## src/rtl/adder4_sequencer_pkg.sv

```systemverilog
// Shared types and defaults for the 4-bit adder front-end sequencer.
// The request struct documents the FIFO entry layout: {a, b}, a in the upper half.
package adder4_sequencer_pkg;

  localparam int DEF_WIDTH = 4;
  localparam int DEF_DEPTH = 4;

  typedef enum logic [2:0] {
    S_IDLE   = 3'd0,
    S_SETUP  = 3'd1,
    S_PULSE  = 3'd2,
    S_WAIT   = 3'd3,
    S_RESULT = 3'd4
  } state_t;

  typedef struct packed {
    logic [DEF_WIDTH-1:0] a;
    logic [DEF_WIDTH-1:0] b;
  } req_t;

endpackage

```

## src/rtl/sync_fifo.sv

```systemverilog
// Small synchronous FIFO with extra-bit pointers for full/empty; head is read combinationally.
// Pushes while full and pops while empty are ignored.
module sync_fifo #(
  parameter int WIDTH = 8,
  parameter int DEPTH = 4
) (
  input  logic             clk,
  input  logic             rst,
  input  logic             push,
  input  logic             pop,
  input  logic [WIDTH-1:0] din,
  output logic [WIDTH-1:0] dout,
  output logic             full,
  output logic             empty
);

  localparam int AW = $clog2(DEPTH);

  logic [WIDTH-1:0] mem [DEPTH];
  logic [AW:0]      wr_ptr;
  logic [AW:0]      rd_ptr;
  logic             do_push;
  logic             do_pop;

  assign do_push = push & ~full;
  assign do_pop  = pop & ~empty;
  assign empty   = (wr_ptr == rd_ptr);
  assign full    = (wr_ptr[AW] != rd_ptr[AW]) && (wr_ptr[AW-1:0] == rd_ptr[AW-1:0]);
  assign dout    = mem[rd_ptr[AW-1:0]];

  always_ff @(posedge clk) begin
    if (rst) begin
      wr_ptr <= '0;
      rd_ptr <= '0;
    end else begin
      if (do_push) wr_ptr <= wr_ptr + (AW+1)'(1);
      if (do_pop)  rd_ptr <= rd_ptr + (AW+1)'(1);
    end
  end

  always_ff @(posedge clk) begin
    if (do_push) mem[wr_ptr[AW-1:0]] <= din;
  end

endmodule

```

## src/rtl/adder4_sequencer.sv

```systemverilog
// Queues operand pairs and issues them one at a time to the gate-level adder over
// its start/done handshake, returning each sum with mismatch and timeout flags.
module adder4_sequencer
  import adder4_sequencer_pkg::*;
#(
  parameter int WIDTH        = DEF_WIDTH,
  parameter int DEPTH        = DEF_DEPTH,
  parameter int SETUP_CYCLES = 2,
  parameter int TIMEOUT      = 255
) (
  input  logic             clk,
  input  logic             rst,
  input  logic             in_valid,
  output logic             in_ready,
  input  logic [WIDTH-1:0] in_a,
  input  logic [WIDTH-1:0] in_b,
  output logic             out_valid,
  input  logic             out_ready,
  output logic [WIDTH-1:0] out_z,
  output logic             out_mismatch,
  output logic             out_timeout,
  output logic [WIDTH-1:0] add_a,
  output logic [WIDTH-1:0] add_b,
  output logic             add_start,
  input  logic             add_done,
  input  logic [WIDTH-1:0] add_s,
  output logic             busy
);

  localparam int CW = $clog2(TIMEOUT + 1);

  state_t             state;
  logic [CW-1:0]      cnt;
  logic [WIDTH-1:0]   golden_sum;
  logic               d1, d2, d3;
  logic               done_rise;
  logic               fifo_pop;
  logic               fifo_full;
  logic               fifo_empty;
  logic [2*WIDTH-1:0] fifo_dout;

  assign fifo_pop  = (state == S_IDLE) && !fifo_empty;
  assign in_ready  = !fifo_full;
  assign out_valid = (state == S_RESULT);
  assign busy      = (state != S_IDLE) || !fifo_empty;
  assign done_rise = d2 & ~d3;

  sync_fifo #(.WIDTH(2*WIDTH), .DEPTH(DEPTH)) u_fifo (
    .clk   (clk),
    .rst   (rst),
    .push  (in_valid),
    .pop   (fifo_pop),
    .din   ({in_a, in_b}),
    .dout  (fifo_dout),
    .full  (fifo_full),
    .empty (fifo_empty)
  );

  // d3 tracks d2 continuously, so a done level left high by the previous operation never looks like an edge.
  always_ff @(posedge clk) begin
    if (rst) begin
      d1 <= 1'b0;
      d2 <= 1'b0;
      d3 <= 1'b0;
    end else begin
      d1 <= add_done;
      d2 <= d1;
      d3 <= d2;
    end
  end

  always_ff @(posedge clk) begin
    if (rst) begin
      state        <= S_IDLE;
      cnt          <= '0;
      add_a        <= '0;
      add_b        <= '0;
      golden_sum   <= '0;
      add_start    <= 1'b0;
      out_z        <= '0;
      out_mismatch <= 1'b0;
      out_timeout  <= 1'b0;
    end else begin
      case (state)
        S_IDLE: begin
          if (!fifo_empty) begin
            add_a      <= fifo_dout[2*WIDTH-1:WIDTH];
            add_b      <= fifo_dout[WIDTH-1:0];
            golden_sum <= fifo_dout[2*WIDTH-1:WIDTH] + fifo_dout[WIDTH-1:0];
            cnt        <= '0;
            state      <= S_SETUP;
          end
        end
        S_SETUP: begin
          if (cnt == CW'(SETUP_CYCLES - 1)) begin
            cnt   <= '0;
            state <= S_PULSE;
          end else begin
            cnt <= cnt + CW'(1);
          end
        end
        S_PULSE: begin
          add_start <= 1'b1;
          state     <= S_WAIT;
        end
        // Abort after TIMEOUT cycles so a dead adder cannot wedge the queue.
        S_WAIT: begin
          if (done_rise) begin
            out_z        <= add_s;
            out_mismatch <= (add_s != golden_sum);
            out_timeout  <= 1'b0;
            add_start    <= 1'b0;
            state        <= S_RESULT;
          end else if (cnt == CW'(TIMEOUT - 1)) begin
            out_z        <= '0;
            out_mismatch <= 1'b0;
            out_timeout  <= 1'b1;
            add_start    <= 1'b0;
            state        <= S_RESULT;
          end else begin
            cnt <= cnt + CW'(1);
          end
        end
        S_RESULT: begin
          if (out_ready) state <= S_IDLE;
        end
        default: state <= S_IDLE;
      endcase
    end
  end

endmodule

```

## config.mk

```make
export PLATFORM = ihp-sg13g2
export DESIGN_NAME = adder4_sequencer
export DESIGN_NICKNAME = d
export VERILOG_FILES = /design/src/rtl/adder4_sequencer_pkg.sv /design/src/rtl/sync_fifo.sv /design/src/rtl/adder4_sequencer.sv
export SDC_FILE = /design/constraint.sdc
export NUM_CORES = 1
export LEC_CHECK = 0
export ABC_AREA = 0
export ABC_CLOCK_PERIOD_IN_PS = 1300
export BUFFER_PORTS_ARGS = -buffer_cell sg13g2_buf_4
export CORE_MARGIN = 18
export CORE_UTILIZATION = 29
export CTS_CLUSTER_DIAMETER = 60
export DETAILED_ROUTE_END_ITERATION = 10
export GPL_TIMING_DRIVEN = 0
export PLACE_DENSITY = 0.48
export SYNTH_ARGS = -nofsm -noshare
export SYNTH_HDL_FRONTEND = slang
export SYNTH_SLANG_ARGS = --single-unit
```

## constraint.sdc

```tcl
create_clock -name clk -period 1.3 [get_ports clk]
set_input_delay 0.26 -clock clk [delete_from_list [all_inputs] [get_ports clk]]
set_output_delay 0.26 -clock clk [all_outputs]
set_load 0.02 [all_outputs]
```

======== Yosys cells after proc, flatten, opt, wreduce, memory -nomap -nowiden ========
Memories as Yosys holds them, arrays and structs flattened. A register that Yosys moved wholly into a read port is not among the register bits.
Cells that the tools add are included.
cells by class
  $add $sub $neg .......................... 4
  eq/ne operators ......................... 16
  multiplexer cells ....................... 23
  bitwise operators ....................... 6
  reduce and logical (&&, ||, !) cells .... 15
operators with widths
  cell                 count
  $mux 8               4
  $pmux 8 s3           1
  $mux 3               5
  $pmux 3 s5           1
  $add 8x1->8 const B  1
  $eq 8x1->1 const B   1
  $eq 8x8->1 const B   1
  $mux 4               2
  $ne 2x2->1 const B   4
  $reduce_and 4->1     2
  $mux 1               7
  $add 3x1->3 const B  2
  $eq 3x2->1 const B   2
  $reduce_and 2->1     3
  $reduce_bool 3->1    2
  $add 4x4->4          1
  $mux 2               2
  $ne 4x4->1           1
  $reduce_bool 2->1    2
  $and 1x1->1          3
  $eq 3x1->1 const B   1
  $eq 3x3->1           1
  $eq 3x3->1 const B   1
  $logic_not 3->1      1
  9 further kinds      13
storage, ports and cells
  register bits ........................... 39
  RAM bits ................................ 32
  input bits .............................. 17
  output and inout bits ................... 18
  word-level logic and storage cells ...... 79
  memories ................................ 1
memories
  name        depth  width  rd ports  clocked after memory_dff  write ports  RTL line         RTL
  u_fifo.mem  4      8      1         1                         1            sync_fifo.sv:19  logic [WIDTH-1:0] mem [DEPTH];

======== Logic depth before layout (Yosys ltp) ========
Gate-level depths: netlist of the first run.
  depth after elaboration ................. 6
  gate-level depth with buffers ........... 7

======== Modules after synthesis ========
Synthesis of the first run repeated with hierarchy kept, for this count alone.
unflattened totals
  cells, all modules ...................... 330
  area, all modules ....................... 6557.2 um^2
modules (own cells, without submodules)
  module            times used  cells each  area each (um^2)  sequential area each (um^2)
  adder4_sequencer  1           211         3282.2            1616.6
  sync_fifo         1           119         3275.0            1959.6

======== Worst setup path before layout of the first run ========
No wires, ideal clock.
  path type ............................... register to register
  start ................................... reg u_fifo.wr_ptr[0]
  end ..................................... mem u_fifo.mem[1][0]
  data arrival time ....................... 1.134 ns
  required time ........................... 1.178 ns
  path slack .............................. 0.044 ns
  stages on the path, launching flop included .. 8
  buffers on the path ..................... 1
  cells stage by stage .................... dfrbpq_1 xnor2_1 nand3_1 and2_1 nand2_1 or2_1 buf_4 mux2_1
between the ends
  word-level cells in the longest chain between the ends .. 6
ends and longest elaborated chain
  item                          RTL line         RTL
  start: declaration            sync_fifo.sv:20  logic [AW:0] wr_ptr;
  start signal: assignment      sync_fifo.sv:36  if (do_push) wr_ptr <= wr_ptr + (AW+1)'(1);
  $eq 2x2->1                    sync_fifo.sv:28  assign full = (wr_ptr[AW] != rd_ptr[AW]) && (wr_ptr[AW-1:0] == rd_ptr[AW-1:0]);
  $logic_and 1x1->1             sync_fifo.sv:28
  $not 1->1                     sync_fifo.sv:25  assign do_push = push & ~full;
  $and 1x1->1                   sync_fifo.sv:25
  $mux 1                        sync_fifo.sv:42  if (do_push) mem[wr_ptr[AW-1:0]] <= din;
  $mux 1 (not written as such)  sync_fifo.sv:42
  end: declaration              sync_fifo.sv:19
Several ways; a longest one is shown, not always the timed one.

======== Final worst setup path of the first run ========
  start ................................... reg state[2]
  end ..................................... out busy
between the ends
  word-level cells in the longest chain between the ends .. 2
ends and longest elaborated chain
  item                      RTL line                RTL
  start: declaration        adder4_sequencer.sv:32  state_t state;
  start signal: assignment  adder4_sequencer.sv:74  state <= S_IDLE;
  start signal: assignment  adder4_sequencer.sv:91  state <= S_SETUP;
  start signal: assignment  adder4_sequencer.sv:97  state <= S_PULSE;
  $reduce_bool 3->1         adder4_sequencer.sv:45  assign busy = (state != S_IDLE) || !fifo_empty;
  $logic_or 1x1->1          adder4_sequencer.sv:45
  end: declaration          adder4_sequencer.sv:27  output logic busy
No other way between the ends.

==> results of run 1 <==
flip-flops by register name (all words and copies together), names as in the netlist, named ones only:
register	count
golden_sum	4
cnt	8
u_fifo.rd_ptr	3
add_start	1
u_fifo.mem	32
out_mismatch	1
d2	1
d3	1
out_z	4
add_b	4
state	3
u_fifo.wr_ptr	3
out_timeout	1
d1	1
add_a	4
cell usage in the layout (no fill, tap or decap), types with 2 or more instances in the layout:
| cell type | synthesis | routed |
|---|---|---|
| nand4_1 | 3 | 3 |
| nand3b_1 | 3 | 3 |
| nand2_1 | 33 | 31 |
| xor2_1 | 7 | 7 |
| mux2_1 | 32 | 32 |
| nor4_1 | 4 | 3 |
| o21ai_1 | 4 | 4 |
| and2_1 | 4 | 3 |
| nand3_1 | 8 | 8 |
| buf_4 | 3 | 41 |
| nor2_2 | 0 | 2 |
| nor3_2 | 1 | 3 |
| a21oi_2 | 1 | 5 |
| dfrbpq_1 | 73 | 64 |
| a21oi_1 | 20 | 16 |
| inv_1 | 6 | 13 |
| nor2_1 | 24 | 22 |
| nor4_2 | 1 | 2 |
| or3_1 | 2 | 2 |
| a22oi_1 | 7 | 7 |
| buf_16 | 1 | 17 |
| tiehi | 1 | 73 |
| mux4_1 | 8 | 8 |
| buf_8 | 0 | 4 |
| buf_1 | 5 | 30 |
| nor3_1 | 8 | 6 |
| nand2_2 | 1 | 3 |
| xnor2_1 | 16 | 16 |
| dfrbpq_2 | 0 | 9 |
| nor2b_1 | 6 | 6 |
| a21o_1 | 2 | 2 |
| or2_1 | 2 | 2 |
| buf_2 | 4 | 8 |
| nand2b_1 | 7 | 7 |
metrics by stage:
step | setup slack, ns | util [%] | instance area, sq um
final | 0.0513 | 40.4 | 8520
after global routing | -0.0363 | 40.4 | 8520
after CTS | 0.00134 | 39.2 | 8270
after detailed placement | -0.286 | 34.8 | 7350
after global placement | -0.103 | 34.6 | 7290
after floorplan | 0.0440 | - | 6810
cells by family after synthesis:
group | synth area share (%)
simple gates | 15.3
mux | 14.1
buf+inv | 3.09
other cells | 0.115
flops | 56.8
xor+xnor | 5.31
compound gates | 5.30
final timing paths:
kind / end / slack, ns / cells past startpoint
hold reg to reg: d2$_SDFF_PP0_ / 0.27 / 1
setup reg to reg: cnt[7]$_SDFFE_PP0P_ / 0.08 / 7
hold / removal: d1$_SDFF_PP0_ / 0.13 / 2
setup / recovery: busy / 0.05 / 5
power by group through the flow:
stage,logic (W),clock network (W),registers (W)
floorplan,0.00116,0,0.00406
global route,0.00209,0.00280,0.00410
CTS,0.00177,0.00270,0.00406
detailed placement,0.00169,0,0.00408
global placement,0.00165,0,0.00407
finish,0.00190,0.00264,0.00405
worst max-delay path: stages, from the launching register on:
cell and delay (ns):
dfrbpq_1 0.18, buf_2 0.09, buf_4 0.10, nor3_2 0.14, nand2b_1 0.09, buf_4 0.09
metal layers:
metal	vias to the layer above	share of wire (%)	global-route usage (%)	routed length, um
Metal2	1068	57	12.5	6640
Metal4	0	1.3	0	152
Metal5	-	0	0	0
Metal3	36	41	7.55	4770
Metal1	1374	-	-	-
repair_timing:
item | CTS | global route
gates resized for setup | 12 | 22
pin swaps | 6 | 13
setup buffers | 9 | 20
setup endpoints to repair | 49 | 39
hold buffers | 0 | 0
layout make-up:
type	count	area, sq um	area share [%]
Clock inverter	7	38.1	0.447
Buffer	13	169	1.98
Tie cell	73	530	6.22
Clock buffer	17	749	8.79
Sequential cell	73	3590	42.2
Multi-Input combinational cell	207	2580	30.3
Timing Repair Buffer	70	833	9.77
Inverter	6	32.7	0.383
Yosys cell counts, types with 2 or more instances:
cell type	instances	share of area (%)
dfrbpq_1	73	57
mux2_1	32	9.2
buf_2	4	0.58
inv_1	6	0.52
a21oi_1	20	2.9
mux4_1	8	4.8
nand3_1	8	1.2
xnor2_1	16	3.7
buf_1	5	0.58
nand4_1	3	0.52
a21o_1	2	0.40
nor3_1	8	1.2
nand2b_1	7	1.0
buf_4	3	0.69
a22oi_1	7	1.2
xor2_1	7	1.6
nand3b_1	3	0.61
o21ai_1	4	0.58
nor2b_1	6	0.87
or3_1	2	0.40
nor2_1	24	2.8
or2_1	2	0.29
and2_1	4	0.58
nand2_1	33	3.8
nor4_1	4	0.69
==> reports/results.ini, run 1 <==
[status]
status = finished, violations left
violations = max-fanout violations

[clock_tree]
cts_made_buffers = 17
path_clk_slew_ns = 0.03
clockBufferDepth = 2
cts.sinks = 73
cts_htree_levels = 4
root_buffer = buf_8
clk_latency_ns = 0.29
cts_tree = done

[global_route]
track_usage_pct = 4.86
grt_antenna_before_repair = 0
grt_max_degree = 17
grt-ovfl-total = 0
grt_pass1_vias = 2633
grt_pass1_wl_mm = 18.0

[synth]
ys_seq_elements = 73
seq_area_frac_synth_pct = 56.8
synth_area_sq_mm = 0.00629
syn_inst = 300
yosysWarnings = 1
synth_flop_cell = dfrbpq_1
avgSynthCellArea_sq_um = 21.0
yosysUniqueCellTypes = 34

[worst_setup_path]
start_kind = flop
worst_r2r_startpoint = cnt[2]$_SDFFE_PP0P_
crit_required_ns = 1.04
endpoint_kind = output pin
worstSetupStartpoint = state[2]$_SDFFE_PP0P_
arrival_ns = 0.99
worst-path-max-fanout = 8
crit_type = flop to output pin

[final_layout]
drive_gt1_share_pct = 20.4
layout.cells.non_filler = 466
fillCellCount = 1287
area_growth_pct = 35.4
antenna_cells = 0
num-nets-final = 478

[place]
place.gp.congestion = 0.462
dp_cells = 413
port_buffers = 33
hpwlAfterDp_mm = 8.34

[hold_path]
hp-start = add_done
hp-class = input port to flop

[power_and_ir_drop]
clkPwrFrac_pct = 30.7
swShare_pct = 22.2
seqPwrFrac_pct = 47.2
leakage_nw = 844
powerDensity_mw_per_mm2 = 1010
internal_power_w = 0.00667
share_comb_of_total_power_pct = 22.1
vdd_drop_max_uv = 8980
p_total_w = 0.00858
p_switching_w = 0.00191

[sta]
final.setup.tns_ns = 0
tightest_slew_ns = 0.254
slew_headroom_pct = 89.9
finalClockSkew_ns = 0.0101
slew_viol_final = 0
rsz0062_at_grt = yes
finalSetupViolCount = 0
holdWs_ns = 0.126
final.min_clock_period_ns = 1.25
fmax_mhz = 801
hold_violations = 0
post-route-period-util_pct = 96.1
drv_fanout = 1

[floorplan]
die_w_um = 183
rows = 38
taps = 0
ios = 35
core-area_sq_mm = 0.0211
dieArea_sq_mm = 0.0336
die_y_um = 183
start_util_pct = 29.8

[routing]
drt_wl_total_mm = 11.6
vias = 2478
antenna_left = 0
drc = 0
drt_iter0_drc = 78
first_pass_iters = 4
vias_per_cell = 5.32
routedWlPerCell_um = 24.8

[job]
cap_violations = 0

No activity file was read; power rests on OpenSTA's default activity.
==> run 2: changes to the inputs <==
--- a/config.mk
+++ b/config.mk
@@ -8,12 +8,11 @@
 export ABC_AREA = 0
 export ABC_CLOCK_PERIOD_IN_PS = 1300
 export BUFFER_PORTS_ARGS = -buffer_cell sg13g2_buf_4
-export CORE_MARGIN = 18
 export CORE_UTILIZATION = 29
 export CTS_CLUSTER_DIAMETER = 60
 export DETAILED_ROUTE_END_ITERATION = 10
 export GPL_TIMING_DRIVEN = 0
-export PLACE_DENSITY = 0.48
+export PLACE_DENSITY = 0.5
 export SYNTH_ARGS = -nofsm -noshare
 export SYNTH_HDL_FRONTEND = slang
 export SYNTH_SLANG_ARGS = --single-unit
==> reports/results.ini, run 2 (synthesized netlist as in run 1, its figures left out) <==
[final_layout]
drive_gt1_share_pct = 20.0  ; was 20.4%
antenna_cells = 0  ; unchanged
largest_reg_flops = 32  ; unchanged
fin_util_pct = 40.2  ; was 40.4%
ff_latch_area_sq_mm = 0.00359  ; unchanged
layout.cells.non_filler = 461  ; was 466
num-nets-final = 473  ; was 478
final_cell_mix = 73 x tiehi, 64 x dfrbpq_1, 37 x buf_4  ; was 73 x tiehi, 64 x dfrbpq_1, 41 x buf_4
area_growth_pct = 34.8  ; was 35.4%
fillCellCount = 1314  ; was 1287
final_common_cell = tiehi  ; unchanged
multi_input_area_sq_mm = 0.00257  ; was 0.00258 sq mm

[worst_setup_path]
worst-path-max-fanout = 5  ; was 8
worst_r2r_startpoint = u_fifo.rd_ptr[2]$_SDFFE_PP0P_  ; was cnt[2]$_SDFFE_PP0P_
start_kind = flop  ; unchanged
crit_type = flop to output pin  ; unchanged
endpoint_kind = output pin  ; unchanged
crit_required_ns = 1.04  ; about the same
r2r_slack_ns = 0.06  ; was 0.08 ns
worstSetupStartpoint = u_fifo.wr_ptr[2]$_SDFFE_PP0P_  ; was state[2]$_SDFFE_PP0P_
arrival_ns = 1.02  ; was 0.99 ns

[sta]
final.setup.tns_ns = 0  ; unchanged
slew_viol_final = 0  ; unchanged
drv_fanout = 1  ; unchanged
slew_headroom_pct = 88.7  ; was 89.9%
hold_violations = 0  ; unchanged
finalSetupViolCount = 0  ; unchanged
rsz0062_at_grt = yes  ; unchanged
tightest_slew_ns = 0.284  ; was 0.254 ns
finalClockSkew_ns = 0.0134  ; was 0.0101 ns
fmax_mhz = 783  ; was 801 MHz
post-route-period-util_pct = 98.2  ; was 96.1%
holdWs_ns = 0.135  ; was 0.126 ns
final.min_clock_period_ns = 1.28  ; was 1.25 ns

[power_and_ir_drop]
clkPwrFrac_pct = 30.6  ; was 30.7%
swShare_pct = 21.9  ; was 22.2%
internal_power_w = 0.00668  ; was 0.00667 W
share_comb_of_total_power_pct = 22.0  ; was 22.1%
vdd_drop_max_uv = 22800  ; was 8980 uV
powerDensity_mw_per_mm2 = 1010  ; about the same
leakage_nw = 840  ; was 844 nW
seqPwrFrac_pct = 47.3  ; was 47.2%
p_switching_w = 0.00187  ; was 0.00191 W

[clock_tree]
holdBufCountCts = 0  ; unchanged
clk_latency_ns = 0.29  ; about the same
cts_htree_levels = 4  ; unchanged
cts_made_buffers = 17  ; unchanged
path_clk_slew_ns = 0.03  ; about the same
cts_tree = done  ; unchanged
clockBufferDepth = 2  ; unchanged
cts.sinks = 73  ; unchanged
root_buffer = buf_8  ; unchanged

[status]
violations = max-fanout violations  ; unchanged
status = finished, violations left  ; unchanged

[routing]
vias = 2459  ; was 2478
drt_wl_total_mm = 11.1  ; was 11.6 mm
antenna_left = 0  ; unchanged
vias_per_cell = 5.33  ; was 5.32
first_pass_iters = 4  ; unchanged
drc = 0  ; unchanged
routedWlPerCell_um = 24.1  ; was 24.8 um
drt_iter0_drc = 95  ; was 78

[place]
port_buffers = 33  ; unchanged
dp_cells = 413  ; unchanged
hpwlAfterDp_mm = 8.15  ; was 8.34 mm
place.gp.congestion = 0.467  ; was 0.462

[global_route]
track_usage_pct = 4.76  ; was 4.86%
grt_antenna_before_repair = 0  ; unchanged
grt-ovfl-total = 0  ; unchanged
grt_pass1_vias = 2682  ; was 2633
grt_max_degree = 17  ; unchanged
grt_pass1_wl_mm = 17.6  ; was 18.0 mm

[hold_path]
hp-class = input port to flop  ; unchanged
hp-start = add_done  ; unchanged

[floorplan]
core-area_sq_mm = 0.0211  ; unchanged
taps = 0  ; unchanged
dieArea_sq_mm = 0.0332  ; was 0.0336 sq mm
rows = 38  ; unchanged
die_w_um = 182  ; was 183 um
ios = 35  ; unchanged
start_util_pct = 29.8  ; unchanged
die_y_um = 182  ; was 183 um

[job]
cap_violations = 0  ; unchanged

-- run 2: changes by cell type in the layout (fill, tap and decap cells not counted), moves of 2 or more --
| cell | delta |
|---|---|
| a21oi_2 | -2 |
| a21oi_1 | +2 |
| buf_8 | +2 |
| buf_4 | -4 |
| buf_1 | -4 |
-- run 2: power groups by stage --
stage          Combinational [W]  Sequential [W]  Clock, W
2_1_floorplan            0.00116         0.00406         0
3_3_place_gp             0.00164         0.00407         0
4_1_cts                  0.00175         0.00406   0.00268
3_5_place_dp             0.00168         0.00408         0
6_report                 0.00188         0.00405   0.00262
5_1_grt                  0.00209         0.00411   0.00278
-- run 2: area by class of cell --
type / instances / share of cell area, %
Sequential cell: 73 / 42.4
Multi-Input combinational cell: 207 / 30.3
Timing Repair Buffer: 65 / 9.52
Clock buffer: 17 / 8.83
Tie cell: 73 / 6.25
Buffer: 13 / 1.93
Clock inverter: 7 / 0.449
Inverter: 6 / 0.385
-- run 2: per-stage QoR --
stage	setup slack (ns)	total power, W	cell area, sq um
floorplan	0.0440	0.00521	6810
global placement	-0.103	0.00571	7290
detailed placement	-0.246	0.00576	7350
CTS	0.000980	0.00849	8280
global route	-0.0658	0.00898	8480
finish	0.0230	0.00855	8480
-- run 2: what timing repair did --
item                       in CTS  in global routing
pin swaps                       6                 12
gates resized for setup        11                 21
setup buffers                  11                 13
cloned                          0                  0
setup endpoints to repair      48                 38
-- run 2: path summary, 6_finish.rpt --
kind | to | depth (start not counted)
worst max-delay path | busy | 5
worst min-delay path | d1$_SDFF_PP0_ | 2
worst max register to register | cnt[3]$_SDFFE_PP0P_ | 9
worst min register to register | d2$_SDFF_PP0_ | 1
-- run 2: routing by layer --
metal	track usage, %	up-vias	routed length [um]
Metal1	-	1363	-
Metal2	11.9	1082	6390
Metal3	7.59	14	4680
Metal4	0	0	58
Metal5	0	-	0
-- run 2: worst max-delay path, cell delays in order (launching register included) --
cell      delay (ns)
dfrbpq_2        0.18
xor2_1          0.11
nand3b_1        0.12
buf_4           0.11
nand2b_2        0.12
buf_8           0.09
==> run 3: changes to the inputs <==
--- a/config.mk
+++ b/config.mk
@@ -8,11 +8,13 @@
 export ABC_AREA = 0
 export ABC_CLOCK_PERIOD_IN_PS = 1300
 export BUFFER_PORTS_ARGS = -buffer_cell sg13g2_buf_4
+export CELL_PAD_IN_SITES_DETAIL_PLACEMENT = 0
+export CELL_PAD_IN_SITES_GLOBAL_PLACEMENT = 1
 export CORE_UTILIZATION = 29
 export CTS_CLUSTER_DIAMETER = 60
 export DETAILED_ROUTE_END_ITERATION = 10
 export GPL_TIMING_DRIVEN = 0
-export PLACE_DENSITY = 0.5
+export PLACE_DENSITY = 0.56
 export SYNTH_ARGS = -nofsm -noshare
 export SYNTH_HDL_FRONTEND = slang
 export SYNTH_SLANG_ARGS = --single-unit
==> reports/results.ini, run 3 (synthesized netlist as in run 1, its figures left out) <==
[clock_tree]
cts.sinks = 73  ; unchanged
cts_htree_levels = 4  ; unchanged
cts_tree = done  ; unchanged
holdBufCountCts = 0  ; unchanged
cts_made_buffers = 17  ; unchanged
clockBufferDepth = 2  ; unchanged
path_clk_slew_ns = 0.03  ; about the same
root_buffer = buf_8  ; unchanged
clk_latency_ns = 0.29  ; about the same

[global_route]
use_metal3_pct = 7.32  ; was 7.59%
use_metal4_pct = 0.0946  ; was 0%
grt_pass1_vias = 2580  ; was 2682
grt_use_metal2_pct = 12.9  ; was 11.9%
track_usage_pct = 4.91  ; was 4.76%
grt_pass1_wl_mm = 17.8  ; was 17.6 mm
grt_antenna_before_repair = 0  ; unchanged
grt-busiest-layer = Metal2  ; unchanged
grt_max_degree = 17  ; unchanged
grt-ovfl-total = 0  ; unchanged

[floorplan]
die_w_um = 182  ; unchanged
ios = 35  ; unchanged
rows = 38  ; unchanged
taps = 0  ; unchanged
dieArea_sq_mm = 0.0332  ; unchanged
die_y_um = 182  ; unchanged
start_util_pct = 29.8  ; unchanged
core-area_sq_mm = 0.0211  ; unchanged

[place]
place.gp.congestion = 0.455  ; was 0.467
dp_cells = 413  ; unchanged
port_buffers = 33  ; unchanged
detailed_place.area_sq_mm = 0.00735  ; unchanged
hpwlAfterDp_mm = 8.39  ; was 8.15 mm

[sta]
hold_violations = 0  ; unchanged
drv_fanout = 1  ; unchanged
slew_headroom_pct = 89.2  ; was 88.7%
finalClockSkew_ns = 0.00402  ; was 0.0134 ns
finalSetupViolCount = 0  ; unchanged
tightest_slew_ns = 0.272  ; was 0.284 ns
fmax_mhz = 782  ; was 783 MHz
slew_viol_final = 0  ; unchanged
final.min_clock_period_ns = 1.28  ; about the same
rsz0062_at_grt = yes  ; unchanged
post-route-period-util_pct = 98.4  ; was 98.2%
holdWs_ns = 0.120  ; was 0.135 ns

[power_and_ir_drop]
leakage_nw = 834  ; was 840 nW
internal_power_w = 0.00673  ; was 0.00668 W
swShare_pct = 22.5  ; was 21.9%
p_total_w = 0.00869  ; was 0.00855 W
clkPwrFrac_pct = 30.5  ; was 30.6%
share_comb_of_total_power_pct = 22.9  ; was 22.0%
powerDensity_mw_per_mm2 = 1010  ; about the same
seqPwrFrac_pct = 46.6  ; was 47.3%
p_switching_w = 0.00195  ; was 0.00187 W
vdd_drop_max_uv = 9800  ; was 22800 uV

[final_layout]
num-nets-final = 480  ; was 473
final_common_cell = tiehi  ; unchanged
final_cell_mix = 73 x tiehi, 66 x dfrbpq_1, 38 x buf_4  ; was 73 x tiehi, 64 x dfrbpq_1, 37 x buf_4
fin_util_pct = 40.8  ; was 40.2%
layout.cells.non_filler = 468  ; was 461
fillCellCount = 1309  ; was 1314
drive_gt1_share_pct = 20.5  ; was 20.0%
design_area_sq_mm = 0.00861  ; was 0.00848 sq mm
antenna_cells = 0  ; unchanged
area_growth_pct = 36.9  ; was 34.8%
multi_input_area_sq_mm = 0.00259  ; was 0.00257 sq mm
largest_reg_flops = 32  ; unchanged
ff_latch_area_sq_mm = 0.00359  ; about the same

[routing]
vias = 2451  ; was 2459
drt_iter0_drc = 87  ; was 95
drc = 0  ; unchanged
drt_wl_total_mm = 11.7  ; was 11.1 mm
first_pass_iters = 4  ; unchanged
routedWlPerCell_um = 25.0  ; was 24.1 um
vias_per_cell = 5.24  ; was 5.33
antenna_left = 0  ; unchanged

[worst_setup_path]
worst-path-max-fanout = 3  ; was 5
r2r_slack_ns = 0.03  ; was 0.06 ns
crit_type = flop to output pin  ; unchanged
endpoint_kind = output pin  ; unchanged
start_kind = flop  ; unchanged
crit_required_ns = 1.04  ; about the same
arrival_ns = 1.02  ; about the same

[job]
cap_violations = 0  ; unchanged

[status]
status = finished, violations left  ; unchanged
violations = max-fanout violations  ; unchanged

[hold_path]
hp-class = input port to flop  ; unchanged

run 3: changes by cell type in the layout (fill, tap and decap cells not counted), sizes merged:
cell / previous run / this run
buf: 95 / 102
run 3: final cells by class:
| class | count | share of cell area, % |
|---|---|---|
| Sequential cell | 73 | 41.7 |
| Multi-Input combinational cell | 207 | 30.1 |
| Timing Repair Buffer | 72 | 10.5 |
| Clock buffer | 17 | 8.70 |
| Tie cell | 73 | 6.15 |
| Buffer | 13 | 2.00 |
| Clock inverter | 7 | 0.442 |
| Inverter | 6 | 0.379 |
run 3: worst paths after layout:
kind                            startpoint  depth (start not counted)                  end
max          u_fifo.rd_ptr[1]$_SDFFE_PP0P_                          5             in_ready
min                               add_done                          2        d1$_SDFF_PP0_
max reg2reg  u_fifo.wr_ptr[2]$_SDFFE_PP0P_                          8  cnt[3]$_SDFFE_PP0P_
min reg2reg                  d1$_SDFF_PP0_                          1        d2$_SDFF_PP0_
run 3: critical path: stages (launching register included):
cell and delay [ns]:
dfrbpq_2 0.20, xnor2_1 0.10, buf_1 0.09, nand3_1 0.14, buf_1 0.11, buf_4 0.08
run 3: power groups by stage:
| stage | Combinational, W | Clock [W] | Sequential, W |
|---|---|---|---|
| 2_1_floorplan | 0.00116 | 0 | 0.00406 |
| 3_3_place_gp | 0.00166 | 0 | 0.00407 |
| 3_5_place_dp | 0.00170 | 0 | 0.00408 |
| 4_1_cts | 0.00181 | 0.00271 | 0.00406 |
| 5_1_grt | 0.00219 | 0.00280 | 0.00410 |
| 6_report | 0.00199 | 0.00265 | 0.00405 |
run 3: stage by stage:
stage	setup TNS (ns)	setup slack [ns]
final	0	0.0211
after detailed placement	-6.53	-0.259
after CTS	0	0.00108
after global routing	-0.934	-0.0768
after global placement	-2.05	-0.172
after floorplan	0	0.0440
run 3: what timing repair did:
| action | CTS | global route |
|---|---|---|
| gates cloned | 0 | 0 |
| resized for setup | 16 | 25 |
| setup buffers | 11 | 20 |
| pin swaps | 9 | 18 |
| endpoints found under the setup margin | 51 | 41 |
run 3: metal layers:
metal	routed length [um]	up-vias
Metal4	243	2
Metal3	4520	24
Metal1	-	1370
Metal5	37	-
Metal2	6890	1055
